===== config.mk =====
export PLATFORM = asap7
export DESIGN_NAME = divider
export DESIGN_NICKNAME = d
export VERILOG_FILES = /design/src/rtl/div_pkg.sv /design/src/rtl/div_step.sv /design/src/rtl/divider.sv
export SDC_FILE = /design/constraint.sdc
export NUM_CORES = 1
export LEC_CHECK = 0
export BUFFER_PORTS_ARGS = -buffer_cell BUFx2_ASAP7_75t_R
export CAP_MARGIN = 40
export CORE_MARGIN = 1
export CORE_UTILIZATION = 42
export CORNER = WC
export CTS_BUF_LIST = BUFx2_ASAP7_75t_R BUFx4_ASAP7_75t_R BUFx8_ASAP7_75t_R
export DETAILED_ROUTE_END_ITERATION = 16
export HOLD_SLACK_MARGIN = 2.0
export PLACE_DENSITY = 0.7
export SLEW_MARGIN = 10
export SYNTH_ARGS = -nofsm -noshare
export SYNTH_HDL_FRONTEND = slang
export SYNTH_SLANG_ARGS = --single-unit
export TNS_END_PERCENT = 1

===== constraint.sdc =====
# times in ps, capacitances in fF
create_clock -name clk -period 800 [get_ports clk]
set_input_delay 80 -clock clk [delete_from_list [all_inputs] [get_ports clk]]
set_output_delay 80 -clock clk [all_outputs]
set_load 1 [all_outputs]

===== src/rtl/div_pkg.sv =====
// Shared types and sizing for the iterative divider.
package div_pkg;

    localparam int unsigned DIV_W     = 32;
    localparam int unsigned DIV_CNT_W = $clog2(DIV_W + 1);

    typedef enum logic [1:0] {
        IDLE,
        RUN,
        FIN
    } div_state_t;

endpackage


===== src/rtl/div_step.sv =====
// One combinational restoring shift-subtract step of the divider.
module div_step
    import div_pkg::*;
#(
    parameter int unsigned WIDTH = DIV_W
) (
    input  logic [WIDTH-1:0] rem_in,
    input  logic [WIDTH-1:0] q_in,
    input  logic [WIDTH-1:0] divisor,
    output logic [WIDTH-1:0] rem_out,
    output logic [WIDTH-1:0] q_out
);

    logic [WIDTH:0]   rem_sh;
    logic [WIDTH-1:0] diff;
    logic             ge;

    assign rem_sh = {rem_in, q_in[WIDTH-1]};
    assign ge     = (rem_sh >= {1'b0, divisor});
    // When ge holds the true difference is below divisor, so the low bits are exact.
    assign diff   = rem_sh[WIDTH-1:0] - divisor;

    assign rem_out = ge ? diff : rem_sh[WIDTH-1:0];
    assign q_out   = {q_in[WIDTH-2:0], ge};

endmodule


===== src/rtl/divider.sv =====
// Multi-cycle restoring divider for DIV/DIVU (quotient -> LO, remainder -> HI).
// Optional DIV_ZERO_DETECT_EN adds an early-exit divide-by-zero path and the div_by_zero flag.
module divider
    import div_pkg::*;
#(
    parameter int unsigned WIDTH = DIV_W
) (
    input  logic             clk,
    input  logic             reset,
    input  logic             start,
    input  logic             is_signed,
    input  logic [WIDTH-1:0] dividend,
    input  logic [WIDTH-1:0] divisor,
    output logic [WIDTH-1:0] quotient,
    output logic [WIDTH-1:0] remainder,
    output logic             busy,
    output logic             done
`ifdef DIV_ZERO_DETECT_EN
    ,
    output logic             div_by_zero
`endif
);

    localparam int unsigned          CntW    = $clog2(WIDTH + 1);
    localparam logic [CntW-1:0]      LastCnt = CntW'(WIDTH);

    div_state_t       state_q, state_d;
    logic [CntW-1:0]  cnt_q, cnt_d;
    logic [WIDTH-1:0] rem_q, rem_d;
    logic [WIDTH-1:0] q_q, q_d;
    logic [WIDTH-1:0] dvsr_q, dvsr_d;
    logic             neg_q_q, neg_q_d;
    logic             neg_r_q, neg_r_d;
    logic [WIDTH-1:0] quotient_q, quotient_d;
    logic [WIDTH-1:0] remainder_q, remainder_d;
`ifdef DIV_ZERO_DETECT_EN
    logic             dbz_q, dbz_d;
`endif

    logic [WIDTH-1:0] dividend_mag, divisor_mag;
    logic [WIDTH-1:0] step_rem, step_q;

    // Magnitudes as unsigned WIDTH bits: |INT_MIN| stays INT_MIN, which is correct unsigned.
    assign dividend_mag = (is_signed && dividend[WIDTH-1]) ? -dividend : dividend;
    assign divisor_mag  = (is_signed && divisor[WIDTH-1])  ? -divisor  : divisor;

    div_step #(
        .WIDTH (WIDTH)
    ) u_step (
        .rem_in  (rem_q),
        .q_in    (q_q),
        .divisor (dvsr_q),
        .rem_out (step_rem),
        .q_out   (step_q)
    );

    always_comb begin
        state_d     = state_q;
        cnt_d       = cnt_q;
        rem_d       = rem_q;
        q_d         = q_q;
        dvsr_d      = dvsr_q;
        neg_q_d     = neg_q_q;
        neg_r_d     = neg_r_q;
        quotient_d  = quotient_q;
        remainder_d = remainder_q;
`ifdef DIV_ZERO_DETECT_EN
        dbz_d       = dbz_q;
`endif
        case (state_q)
            IDLE, FIN: begin
                state_d = IDLE;
                if (start) begin
                    state_d = RUN;
                    cnt_d   = '0;
                    rem_d   = '0;
                    q_d     = dividend_mag;
                    dvsr_d  = divisor_mag;
                    neg_q_d = is_signed && (dividend[WIDTH-1] ^ divisor[WIDTH-1]);
                    neg_r_d = is_signed && dividend[WIDTH-1];
`ifdef DIV_ZERO_DETECT_EN
                    dbz_d   = 1'b0;
                    if (divisor == '0) begin
                        state_d     = FIN;
                        quotient_d  = '1;
                        remainder_d = dividend;
                        dbz_d       = 1'b1;
                    end
`endif
                end
            end
            RUN: begin
                // Final RUN cycle applies sign correction to the finished magnitudes.
                if (cnt_q == LastCnt) begin
                    state_d     = FIN;
                    quotient_d  = neg_q_q ? -q_q : q_q;
                    remainder_d = neg_r_q ? -rem_q : rem_q;
                end else begin
                    rem_d = step_rem;
                    q_d   = step_q;
                    cnt_d = cnt_q + 1'b1;
                end
            end
            default: state_d = IDLE;
        endcase
    end

    always_ff @(posedge clk) begin
        if (reset) begin
            state_q     <= IDLE;
            cnt_q       <= '0;
            rem_q       <= '0;
            q_q         <= '0;
            dvsr_q      <= '0;
            neg_q_q     <= 1'b0;
            neg_r_q     <= 1'b0;
            quotient_q  <= '0;
            remainder_q <= '0;
`ifdef DIV_ZERO_DETECT_EN
            dbz_q       <= 1'b0;
`endif
        end else begin
            state_q     <= state_d;
            cnt_q       <= cnt_d;
            rem_q       <= rem_d;
            q_q         <= q_d;
            dvsr_q      <= dvsr_d;
            neg_q_q     <= neg_q_d;
            neg_r_q     <= neg_r_d;
            quotient_q  <= quotient_d;
            remainder_q <= remainder_d;
`ifdef DIV_ZERO_DETECT_EN
            dbz_q       <= dbz_d;
`endif
        end
    end

    assign quotient  = quotient_q;
    assign remainder = remainder_q;
    assign busy      = (state_q == RUN);
    assign done      = (state_q == FIN);
`ifdef DIV_ZERO_DETECT_EN
    assign div_by_zero = dbz_q;
`endif

endmodule


==> results of run 1 <==
-- worst paths after layout --
check	depth (start not counted)	slack (ps)	end	start
worst max register to register	11	80	rem_q[28]	rem_q[1]
worst min register to register	1	92	q_q[14]	q_q[14]
worst max-delay path	11	80	rem_q[28]	rem_q[1]
worst min-delay path	3	25	dvsr_q[31]	divisor[30]
-- metrics by stage --
stage,utilization,setup WS (ps)
6_report,0.445,79.5
3_3_place_gp,0.429,50.3
5_1_grt,0.445,65.0
3_5_place_dp,0.429,46.0
4_1_cts,0.445,88.6
2_1_floorplan,-,14.2
-- flip-flops by register name, indices dropped and copies added (netlist names) --
register,count
cnt_q,6
dvsr_q,32
neg_q_q,1
neg_r_q,1
q_q,32
quotient,32
rem_q,32
remainder,32
state_q,2
-- layer usage --
layer / GRT usage / up-vias
M5: 0.0259 / 2
M2: 0.250 / 7752
M3: 0.168 / 765
M6: 0 / 0
M4: 0.0204 / 103
M1: - / 5501
M7: 0 / -
-- power groups by stage --
| stage | combinational, uW | sequential, uW | clock [uW] |
|---|---|---|---|
| CTS | 344 | 241 | 165 |
| global route | 359 | 242 | 172 |
| floorplan | 315 | 238 | 0 |
| finish | 346 | 241 | 164 |
| detailed placement | 343 | 248 | 0 |
| global placement | 339 | 248 | 0 |
-- kinds of logic (layout without fill, tap and decap cells) --
kind of cell,Yosys count,in the layout,share of synthesized area
AOI/OAI and AO/OA,475,475,0.268
and+or+nand+nor,448,448,0.209
buffers and inverters,339,332,0.107
xor gates and xnor gates,185,185,0.152
DFF,170,170,0.255
adders and majority gates,14,14,0.00981
-- worst reg2reg max path, stage by stage (launching register included) --
cell      delay (ps)
DFFHQNx1         127
INVx1             56
OA222x2           65
OA31x2            49
OR2x2             50
NAND2x1           19
AO32x1            56
OAI21x1           79
BUFx3             70
AND3x1            46
XNOR2x2           54
AO32x1            46
-- layout make-up --
class / count / area, um2
clock buffers: 17 / 2.97
clock inverters: 15 / 4.13
fillers: 2267 / 254
inverters: 135 / 5.98
multi-input cells: 1122 / 124
flip-flops and latches: 170 / 49.6
well taps: 158 / 4.61
repair buffers: 165 / 12.3
-- placed cells by master, fill, tap and decap left out, drive strengths merged, types with 2 or more instances in the layout --
cell type	n
AND2	109
AND3	70
AND4	17
AND5	11
AO21	156
AO22	13
AO221	6
AO31	3
AO32	35
AOI21	29
AOI211	9
AOI221	2
BUF	182
CKINVDC	11
DFFHQN	170
INV	139
MAJ	13
NAND2	80
NAND3	6
NOR2	41
OA21	67
OA211	96
OA31	2
OAI21	42
OAI22	10
OR2	21
OR3	72
OR4	15
OR5	5
XNOR2	141
XOR2	44
==> results.md, run 1 <==
- Max_cap viols: 0
- Crit-path cells: INVx1 -> OA222x2 -> OA31x2 -> OR2x2 -> NAND2x1 -> AO32x1 -> OAI21x1 -> BUFx3 -> AND3x1 -> XNOR2x2 -> AO32x1
- Routed WL: 4.45 mm
- CP max stage delay: 127 ps
- Wire length per cell: 2.50 um
- Clk pwr share: 0.218
- Top FF cell, synth: DFFHQNx1
- Average size of a mapped cell: 0.119 um2
- Wire length on M2: 1.99 mm
- Post-route ant nets: 0
- Hold WC Path Type: input port to register
- Synth top area share: 0.255
- DP HPWL: 3.44 mm
- Setup TNS: 0 ps
- Port Buffers: 133
- Most common cell in the netlist: BUFx2
- Die area: 554 um2
- Final std cells w/o fill: 1,782
- Global-route wire length before repair: 6.75 mm
- Drt drc: 0
- Vias in the first global route: 12,600
- Dpl cell area: 197 um2
- RSZ-0062 raised after global routing: no
- Peak VDD IR: 1.30 mV
- Clock Tree Root: BUFx8
- # IOs: 134
- Internal power: 473 uW
- Initial Utilization: 0.425
- H-tree Lvls: 4
- Via Count: 14,100
- Sequential power share: 0.321
- Total clock sinks: 170
- Gate Count Post-Synth: 1,631
- Worst EP required: 889 ps
- CTS clk-pin slew, worst paths: 31 ps
- Tcrit/Tclk final: 0.901
- Yosys cell types: 38
- Max Freq: 1390 MHz
- CP top delay family: compound AO/OA/AOI/OAI gates
- Clock latency at the later pin of the worst-skew pair: 99 ps
- Routed wl M4: 380 um
- Worst rel slew slack: 0.145
- Synthesis-stage register bit count: 170
- Synth async-reset ratio: 0
- Main area contributors after synthesis: DFFHQNx1 (25%), XNOR2x2 (12%), BUFx2 (7.6%)
- Largest area contributor in the netlist: DFFHQNx1
- First-pass detailed-route iteration total: 6
- Critical path capture point type: register
- Final #Nets: 1,680
- Core Area: 458 um2
- Critical path class: register to register
- Status: completed
- Setup bufs post-CTS: 0
- Worst Clk Skew: 9.13 ps
- Worst-path maximum fanout: 10
- Gr ovfl total: 0
- Post-Syn Area: 195 um2
- Min Clock Period, post-route: 720 ps
- Fin. max-slew vios: 0
- Worst slew pin tran: 274 ps
- Chip height: 23.5 um
- Worst hold slack: 25.2 ps
- Sw Pwr: 274 uW
- Syn nets: 1,700
- P per Cell Area: 3680 nW/um2
- CTS Buffer Depth: 2
- CP most frequent cell: AO32x1
- Fin area: 204 um2
- Critical path startpoint category: register
- Sequential-to-total area share from yosys stat: 0.255
- Cts bufs inserted: 17
- Hold Fails Final Rpt: 0
- Vias/cell: 7.93
- Gpl congestion: 0.580
- Syn. warnings: 1
- Ant diodes: 0
- Num rows: 79
- Post-cts sizing count: 0
- WL M3: 1.94 mm
- Post-cts hold buffer count: 0
- Total track usage: 0.0945
- Placed cells: 1,750
- Switching power share of the total: 0.365
- Combinational Power Share: 0.461
- Worst EP arrival: 810 ps
- Die width: 23.5 um
- Share of layout cells above drive strength 1: 0.432
- Worst path slowest cell: DFFHQNx1
- Final setup fails: 0
- Synth cell count leaders: BUFx2 (203), DFFHQNx1 (170), AO21x1 (156)
- Leakage: 2.69 uW
- Pin count of the biggest net entering global routing: 70
- TritonCTS clock tree: built
- Area growth from synthesis to layout: 4.72%
- Initial DRC count: 392
- Power Total: 750 uW
- WP buf/inv: 2
Power figures use the tool's default switching activity.
==> inputs of run 2 (changes only) <==
- CORE_UTILIZATION: 42 -> 50
- PLACE_DENSITY: 0.7 -> 0.71
- clock period: 800 -> 710 ps (I/O delays scaled with it)
==> results.md, run 2 (synthesized netlist as in run 1, its figures left out) <==
- Final #Nets: 1,764 (was 1,680)
- First-pass detailed-route iteration total: 4 (was 6)
- Via Count: 14,700 (was 14,100)
- TritonCTS clock tree: built (unchanged)
- Total clock sinks: 170 (unchanged)
- Leakage: 2.80 uW (was 2.69 uW)
- Die width: 21.7 um (was 23.5 um)
- Gpl congestion: 0.598 (was 0.580)
- Hold Fails Final Rpt: 0 (unchanged)
- Worst slew pin tran: 240 ps (was 274 ps)
- Routed WL: 4.54 mm (was 4.45 mm)
- Reg2reg start: dvsr_q[1] (was rem_q[1])
- Max Freq: 1470 MHz (was 1390 MHz)
- DP HPWL: 3.58 mm (was 3.44 mm)
- Core Area: 382 um2 (was 458 um2)
- Final setup fails: 0 (unchanged)
- Most frequent cells in the layout: BUFx2 (241), DFFHQNx1 (168), AO21x1 (156), XNOR2x2 (141), INVx1 (133) (was DFFHQNx1 (168), BUFx2 (158), AO21x1 (156), XNOR2x2 (141), INVx1 (133))
- P per Cell Area: 4080 nW/um2 (was 3680 nW/um2)
- Worst EP arrival: 798 ps (was 810 ps)
- Peak VDD IR: 1.74 mV (was 1.30 mV)
- Status: completed (unchanged)
- Vias in the first global route: 12,900 (was 12,600)
- Util after Layout: 0.549 (was 0.445)
- Hold path start: divisor[31] (was divisor[30])
- Critical path capture point type: register (unchanged)
- Gr ovfl total: 0 (unchanged)
- Num rows: 72 (was 79)
- Worst rel slew slack: 0.250 (was 0.145)
- Min Clock Period, post-route: 682 ps (was 720 ps)
- H-tree Lvls: 4 (unchanged)
- Pin count of the biggest net entering global routing: 56 (was 70)
- Global-route wire length before repair: 6.95 mm (was 6.75 mm)
- R2r worst-path depth: 11 (unchanged)
- Placed cells: 1,807 (was 1,750)
- Tcrit/Tclk final: 0.960 (was 0.901)
- Terminus of the critical flop-to-flop path: rem_q[22] (was rem_q[28])
- CTS Buffer Depth: 2 (unchanged)
- Vias/cell: 7.91 (was 7.93)
- Post-route ant nets: 0 (unchanged)
- Clock latency at the later pin of the worst-skew pair: 124 ps (was 99 ps)
- Dpl cell area: 202 um2 (was 197 um2)
- Final std cells w/o fill: 1,852 (was 1,782)
- Most common cell after layout, fill and taps aside: BUFx2 (was DFFHQNx1)
- Worst Clk Skew: 9.15 ps (was 9.13 ps)
- Chip height: 21.7 um (was 23.5 um)
- Reg-to-reg slack, setup: 28 ps (was 80 ps)
- Ant diodes: 0 (unchanged)
- Worst EP required: 826 ps (was 889 ps)
- Drt drc: 0 (unchanged)
- Die area: 472 um2 (was 554 um2)
- Crit path from: dvsr_q[1] (was rem_q[1])
- Port Buffers: 133 (unchanged)
- Fin area: 210 um2 (was 204 um2)
- Fin. max-slew vios: 0 (unchanged)
- CTS clk-pin slew, worst paths: 33 ps (was 31 ps)
- Cts bufs inserted: 17 (unchanged)
- Total track usage: 0.114 (was 0.0945)
- Hold path depth: 4 (was 3)
- # IOs: 134 (unchanged)
- Wire length per cell: 2.45 um (was 2.50 um)
- Critical path startpoint category: register (unchanged)
- Area growth from synthesis to layout: 7.79% (was 4.72%)
- Hold WC Path Type: input port to register (unchanged)
- Critical path class: register to register (unchanged)
- Initial DRC count: 407 (was 392)
- Initial Utilization: 0.510 (was 0.425)
- Endpoint, Worst Hold: dvsr_q[31] (unchanged)
- Worst-path maximum fanout: 5 (was 10)
- Share of layout cells above drive strength 1: 0.460 (was 0.432)
- Max_cap viols: 0 (unchanged)
- RSZ-0062 raised after global routing: no (unchanged)
- Clock Tree Root: BUFx4 (was BUFx8)
run 2: where the power goes:
group	leakage (uW)	total, uW	switching [uW]	internal [uW]
Clock	0.0895	181	104	77.2
Combinational	2.26	412	189	221
Sequential	0.446	264	19.2	244
run 2: what timing repair did:
action,in CTS,in global routing
hold endpoints to repair,9,0
setup buffers,0,4
setup endpoints to repair,0,8
gates resized for setup,0,0
hold buffers,9,0
run 2: metrics by stage:
stage	setup TNS [ps]	hold WS, ps	total power, uW	worst slack, ps
finish	0	9.17	857	28.1
global route	0	2.19	884	24.7
CTS	0	3.58	853	12.4
detailed placement	0	93.6	676	22.0
global placement	0	92.1	673	29.3
floorplan	-39.2	84.5	623	-38.0
run 2: how the worst max path moves through the flow:
stage / end / slack (ps) / cells after the start
after floorplan: dvsr_q[30] / -38 / 11
after global placement: rem_q[12] / 29 / 11
after detailed placement: rem_q[13] / 22 / 11
after CTS: rem_q[13] / 12 / 11
after global routing: rem_q[22] / 25 / 11
final: rem_q[22] / 28 / 11
run 2: cell type report:
type / count / area [um2]
Timing Repair Buffer: 249 / 18.4
Sequential cell: 170 / 49.6
Inverter: 135 / 5.98
Fill cell: 2068 / 172
Tap cell: 144 / 4.20
Clock inverter: 15 / 4.43
Multi-Input combinational cell: 1122 / 124
Clock buffer: 17 / 2.90
run 2: layer usage:
layer / global-route usage / wire length (um) / vias to the layer above
M1: - / - / 5669
M2: 0.305 / 1950 / 7952
M3: 0.196 / 1920 / 947
M4: 0.0354 / 564 / 89
M5: 0.0256 / 100 / 0
M6: 0 / 0 / 0
M7: 0 / 0 / -
run 2: worst max-delay path, stage by stage (launching register included):
cell      delay (ps)
DFFHQNx1         117
INVx1             42
FAx1              50
MAJx2             54
MAJx2             48
AO21x1            61
OA21x2            44
OR3x1             63
AOI21x1           23
AND4x1            60
XNOR2x2           60
AO32x1            47
==> inputs of run 3 (changes only) <==
- CTS_BUF_LIST: BUFx2_ASAP7_75t_R BUFx4_ASAP7_75t_R BUFx8_ASAP7_75t_R -> not set
==> results.md, run 3 (synthesized netlist as in run 1, its figures left out) <==
- Pin count of the biggest net entering global routing: 56 (unchanged)
- CTS Buffer Depth: 2 (unchanged)
- Total track usage: 0.114 (about the same)
- Total clock sinks: 170 (unchanged)
- Fin area: 211 um2 (was 210 um2)
- Tcrit/Tclk final: 0.962 (was 0.960)
- Ant diodes: 0 (unchanged)
- Min Clock Period, post-route: 683 ps (was 682 ps)
- Most frequent cells in the layout: BUFx2 (246), DFFHQNx1 (168), AO21x1 (156), XNOR2x2 (141), INVx1 (133) (was BUFx2 (241), DFFHQNx1 (168), AO21x1 (156), XNOR2x2 (141), INVx1 (133))
- Vias in the first global route: 12,900 (about the same)
- Vias/cell: 7.93 (was 7.91)
- Num rows: 72 (unchanged)
- CTS clk-pin slew, worst paths: 28 ps (was 33 ps)
- Final #Nets: 1,769 (was 1,764)
- RSZ-0062 raised after global routing: no (unchanged)
- Most common cell after layout, fill and taps aside: BUFx2 (unchanged)
- CP top delay family: compound AO/OA/AOI/OAI gates (unchanged)
- Via Count: 14,700 (about the same)
- Crit-path cells: INVx1 -> FAx1 -> MAJx2 -> MAJx2 -> AO21x1 -> OA21x2 -> OR3x1 -> AOI21x1 -> AND4x1 -> XNOR2x2 -> AO32x1 (unchanged)
- TritonCTS clock tree: built (unchanged)
- P per Cell Area: 4180 nW/um2 (was 4080 nW/um2)
- Leakage: 2.82 uW (was 2.80 uW)
- Hold WC Path Type: input port to register (unchanged)
- Critical path class: register to register (unchanged)
- WP buf/inv: 1 (unchanged)
- Max_cap viols: 0 (unchanged)
- Area growth from synthesis to layout: 8.29% (was 7.79%)
- Worst slew pin tran: 236 ps (was 240 ps)
- Fin. max-slew vios: 0 (unchanged)
- Fill cells: 2,064 (was 2,068)
- Port Buffers: 133 (unchanged)
- Global-route wire length before repair: 6.94 mm (was 6.95 mm)
- Cts bufs inserted: 17 (unchanged)
- CP most frequent cell: MAJx2 (unchanged)
- Hold Fails Final Rpt: 0 (unchanged)
- Setup TNS: 0 ps (unchanged)
- Initial DRC count: 397 (was 407)
- CP max stage delay: 117 ps (about the same)
- Status: completed (unchanged)
- Worst hold slack: 9.29 ps (was 9.17 ps)
- Worst EP arrival: 805 ps (was 798 ps)
- Worst-path maximum fanout: 5 (unchanged)
- Final setup fails: 0 (unchanged)
- H-tree Lvls: 4 (unchanged)
- Max Freq: 1460 MHz (was 1470 MHz)
- Gpl congestion: 0.598 (unchanged)
- Critical path startpoint category: register (unchanged)
- Share of layout cells above drive strength 1: 0.462 (was 0.460)
- Post-route ant nets: 0 (unchanged)
- Die area: 472 um2 (unchanged)
- # IOs: 134 (unchanged)
- Worst EP required: 832 ps (was 826 ps)
- Die width: 21.7 um (unchanged)
- Peak VDD IR: 2.23 mV (was 1.74 mV)
- Worst path slowest cell: DFFHQNx1 (unchanged)
- Clock latency at the later pin of the worst-skew pair: 131 ps (was 124 ps)
- Initial Utilization: 0.510 (unchanged)
- Clock Tree Root: BUFx4 (unchanged)
- First-pass detailed-route iteration total: 4 (unchanged)
- Critical path capture point type: register (unchanged)
- Gr ovfl total: 0 (unchanged)
- Dpl cell area: 202 um2 (unchanged)
- DP HPWL: 3.58 mm (unchanged)
- Wire length per cell: 2.45 um (about the same)
- Routed WL: 4.54 mm (about the same)
- Chip height: 21.7 um (unchanged)
- Worst Clk Skew: 9.03 ps (was 9.15 ps)
- Drt drc: 0 (unchanged)
- Core Area: 382 um2 (unchanged)
- Worst rel slew slack: 0.263 (was 0.250)
-- run 3: cell types whose count changed in the layout (fill, tap and decap cells not counted) --
cell and delta:
BUFx10 +17, BUFx8 -16, BUFx2 +5, INVx2 -1
-- run 3: per-layer routing --
layer | vias up | track usage | wire length [um]
M5 | 0 | 0.0245 | 93
M4 | 83 | 0.0327 | 554
M2 | 8022 | 0.308 | 1970
M7 | - | 0 | 0
M1 | 5679 | - | -
M3 | 942 | 0.196 | 1930
M6 | 0 | 0 | 0
-- run 3: power breakdown --
group | switching [uW] | total [uW] | leakage, uW | internal (uW)
Clock | 107 | 204 | 0.108 | 97.3
Combinational | 189 | 413 | 2.27 | 221
Sequential | 19.2 | 264 | 0.446 | 245
-- run 3: stage by stage --
stage | std cells | worst slack (ps) | utilization | power [uW]
2_1_floorplan | 1631 | -38.0 | - | 623
3_3_place_gp | 1807 | 29.3 | 0.528 | 673
3_5_place_dp | 1807 | 22.0 | 0.528 | 676
4_1_cts | 1851 | 11.3 | 0.551 | 876
5_1_grt | 1857 | 23.1 | 0.552 | 908
6_report | 1857 | 26.8 | 0.552 | 881
-- run 3: layout make-up --
cell class,instances,area [um2],area share
repair buffers,254,18.8,0.0890
clock buffers,18,3.57,0.0169
multi-input cells,1122,124,0.590
clock inverters,14,4.37,0.0207
flip-flops and latches,170,49.6,0.235
well taps,144,4.20,0.0199
inverters,135,5.98,0.0283
-- run 3: path summary, 6_finish.rpt --
path	to	slack, ps	startpoint	cells past startpoint
setup / recovery	rem_q[22]	27	dvsr_q[1]	11
hold / removal	q_q[7]	9	dividend[7]	4
setup reg to reg	rem_q[22]	27	dvsr_q[1]	11
hold reg to reg	q_q[14]	95	q_q[14]	1
-- run 3: worst min-delay path, delay by kind of cell --
kind                   cells  cell delay [ps]
buffers and inverters      1               23
XOR/XNOR                   1               31
AO/OA/AOI/OAI              2               37
-- run 3: timing repair --
item                                   in CTS  in global routing
endpoints found under the hold margin      10                  2
hold buffers                               12                  2
setup buffers                               0                  4
resized for setup                           0                  0
setup endpoints to repair                   0                  9
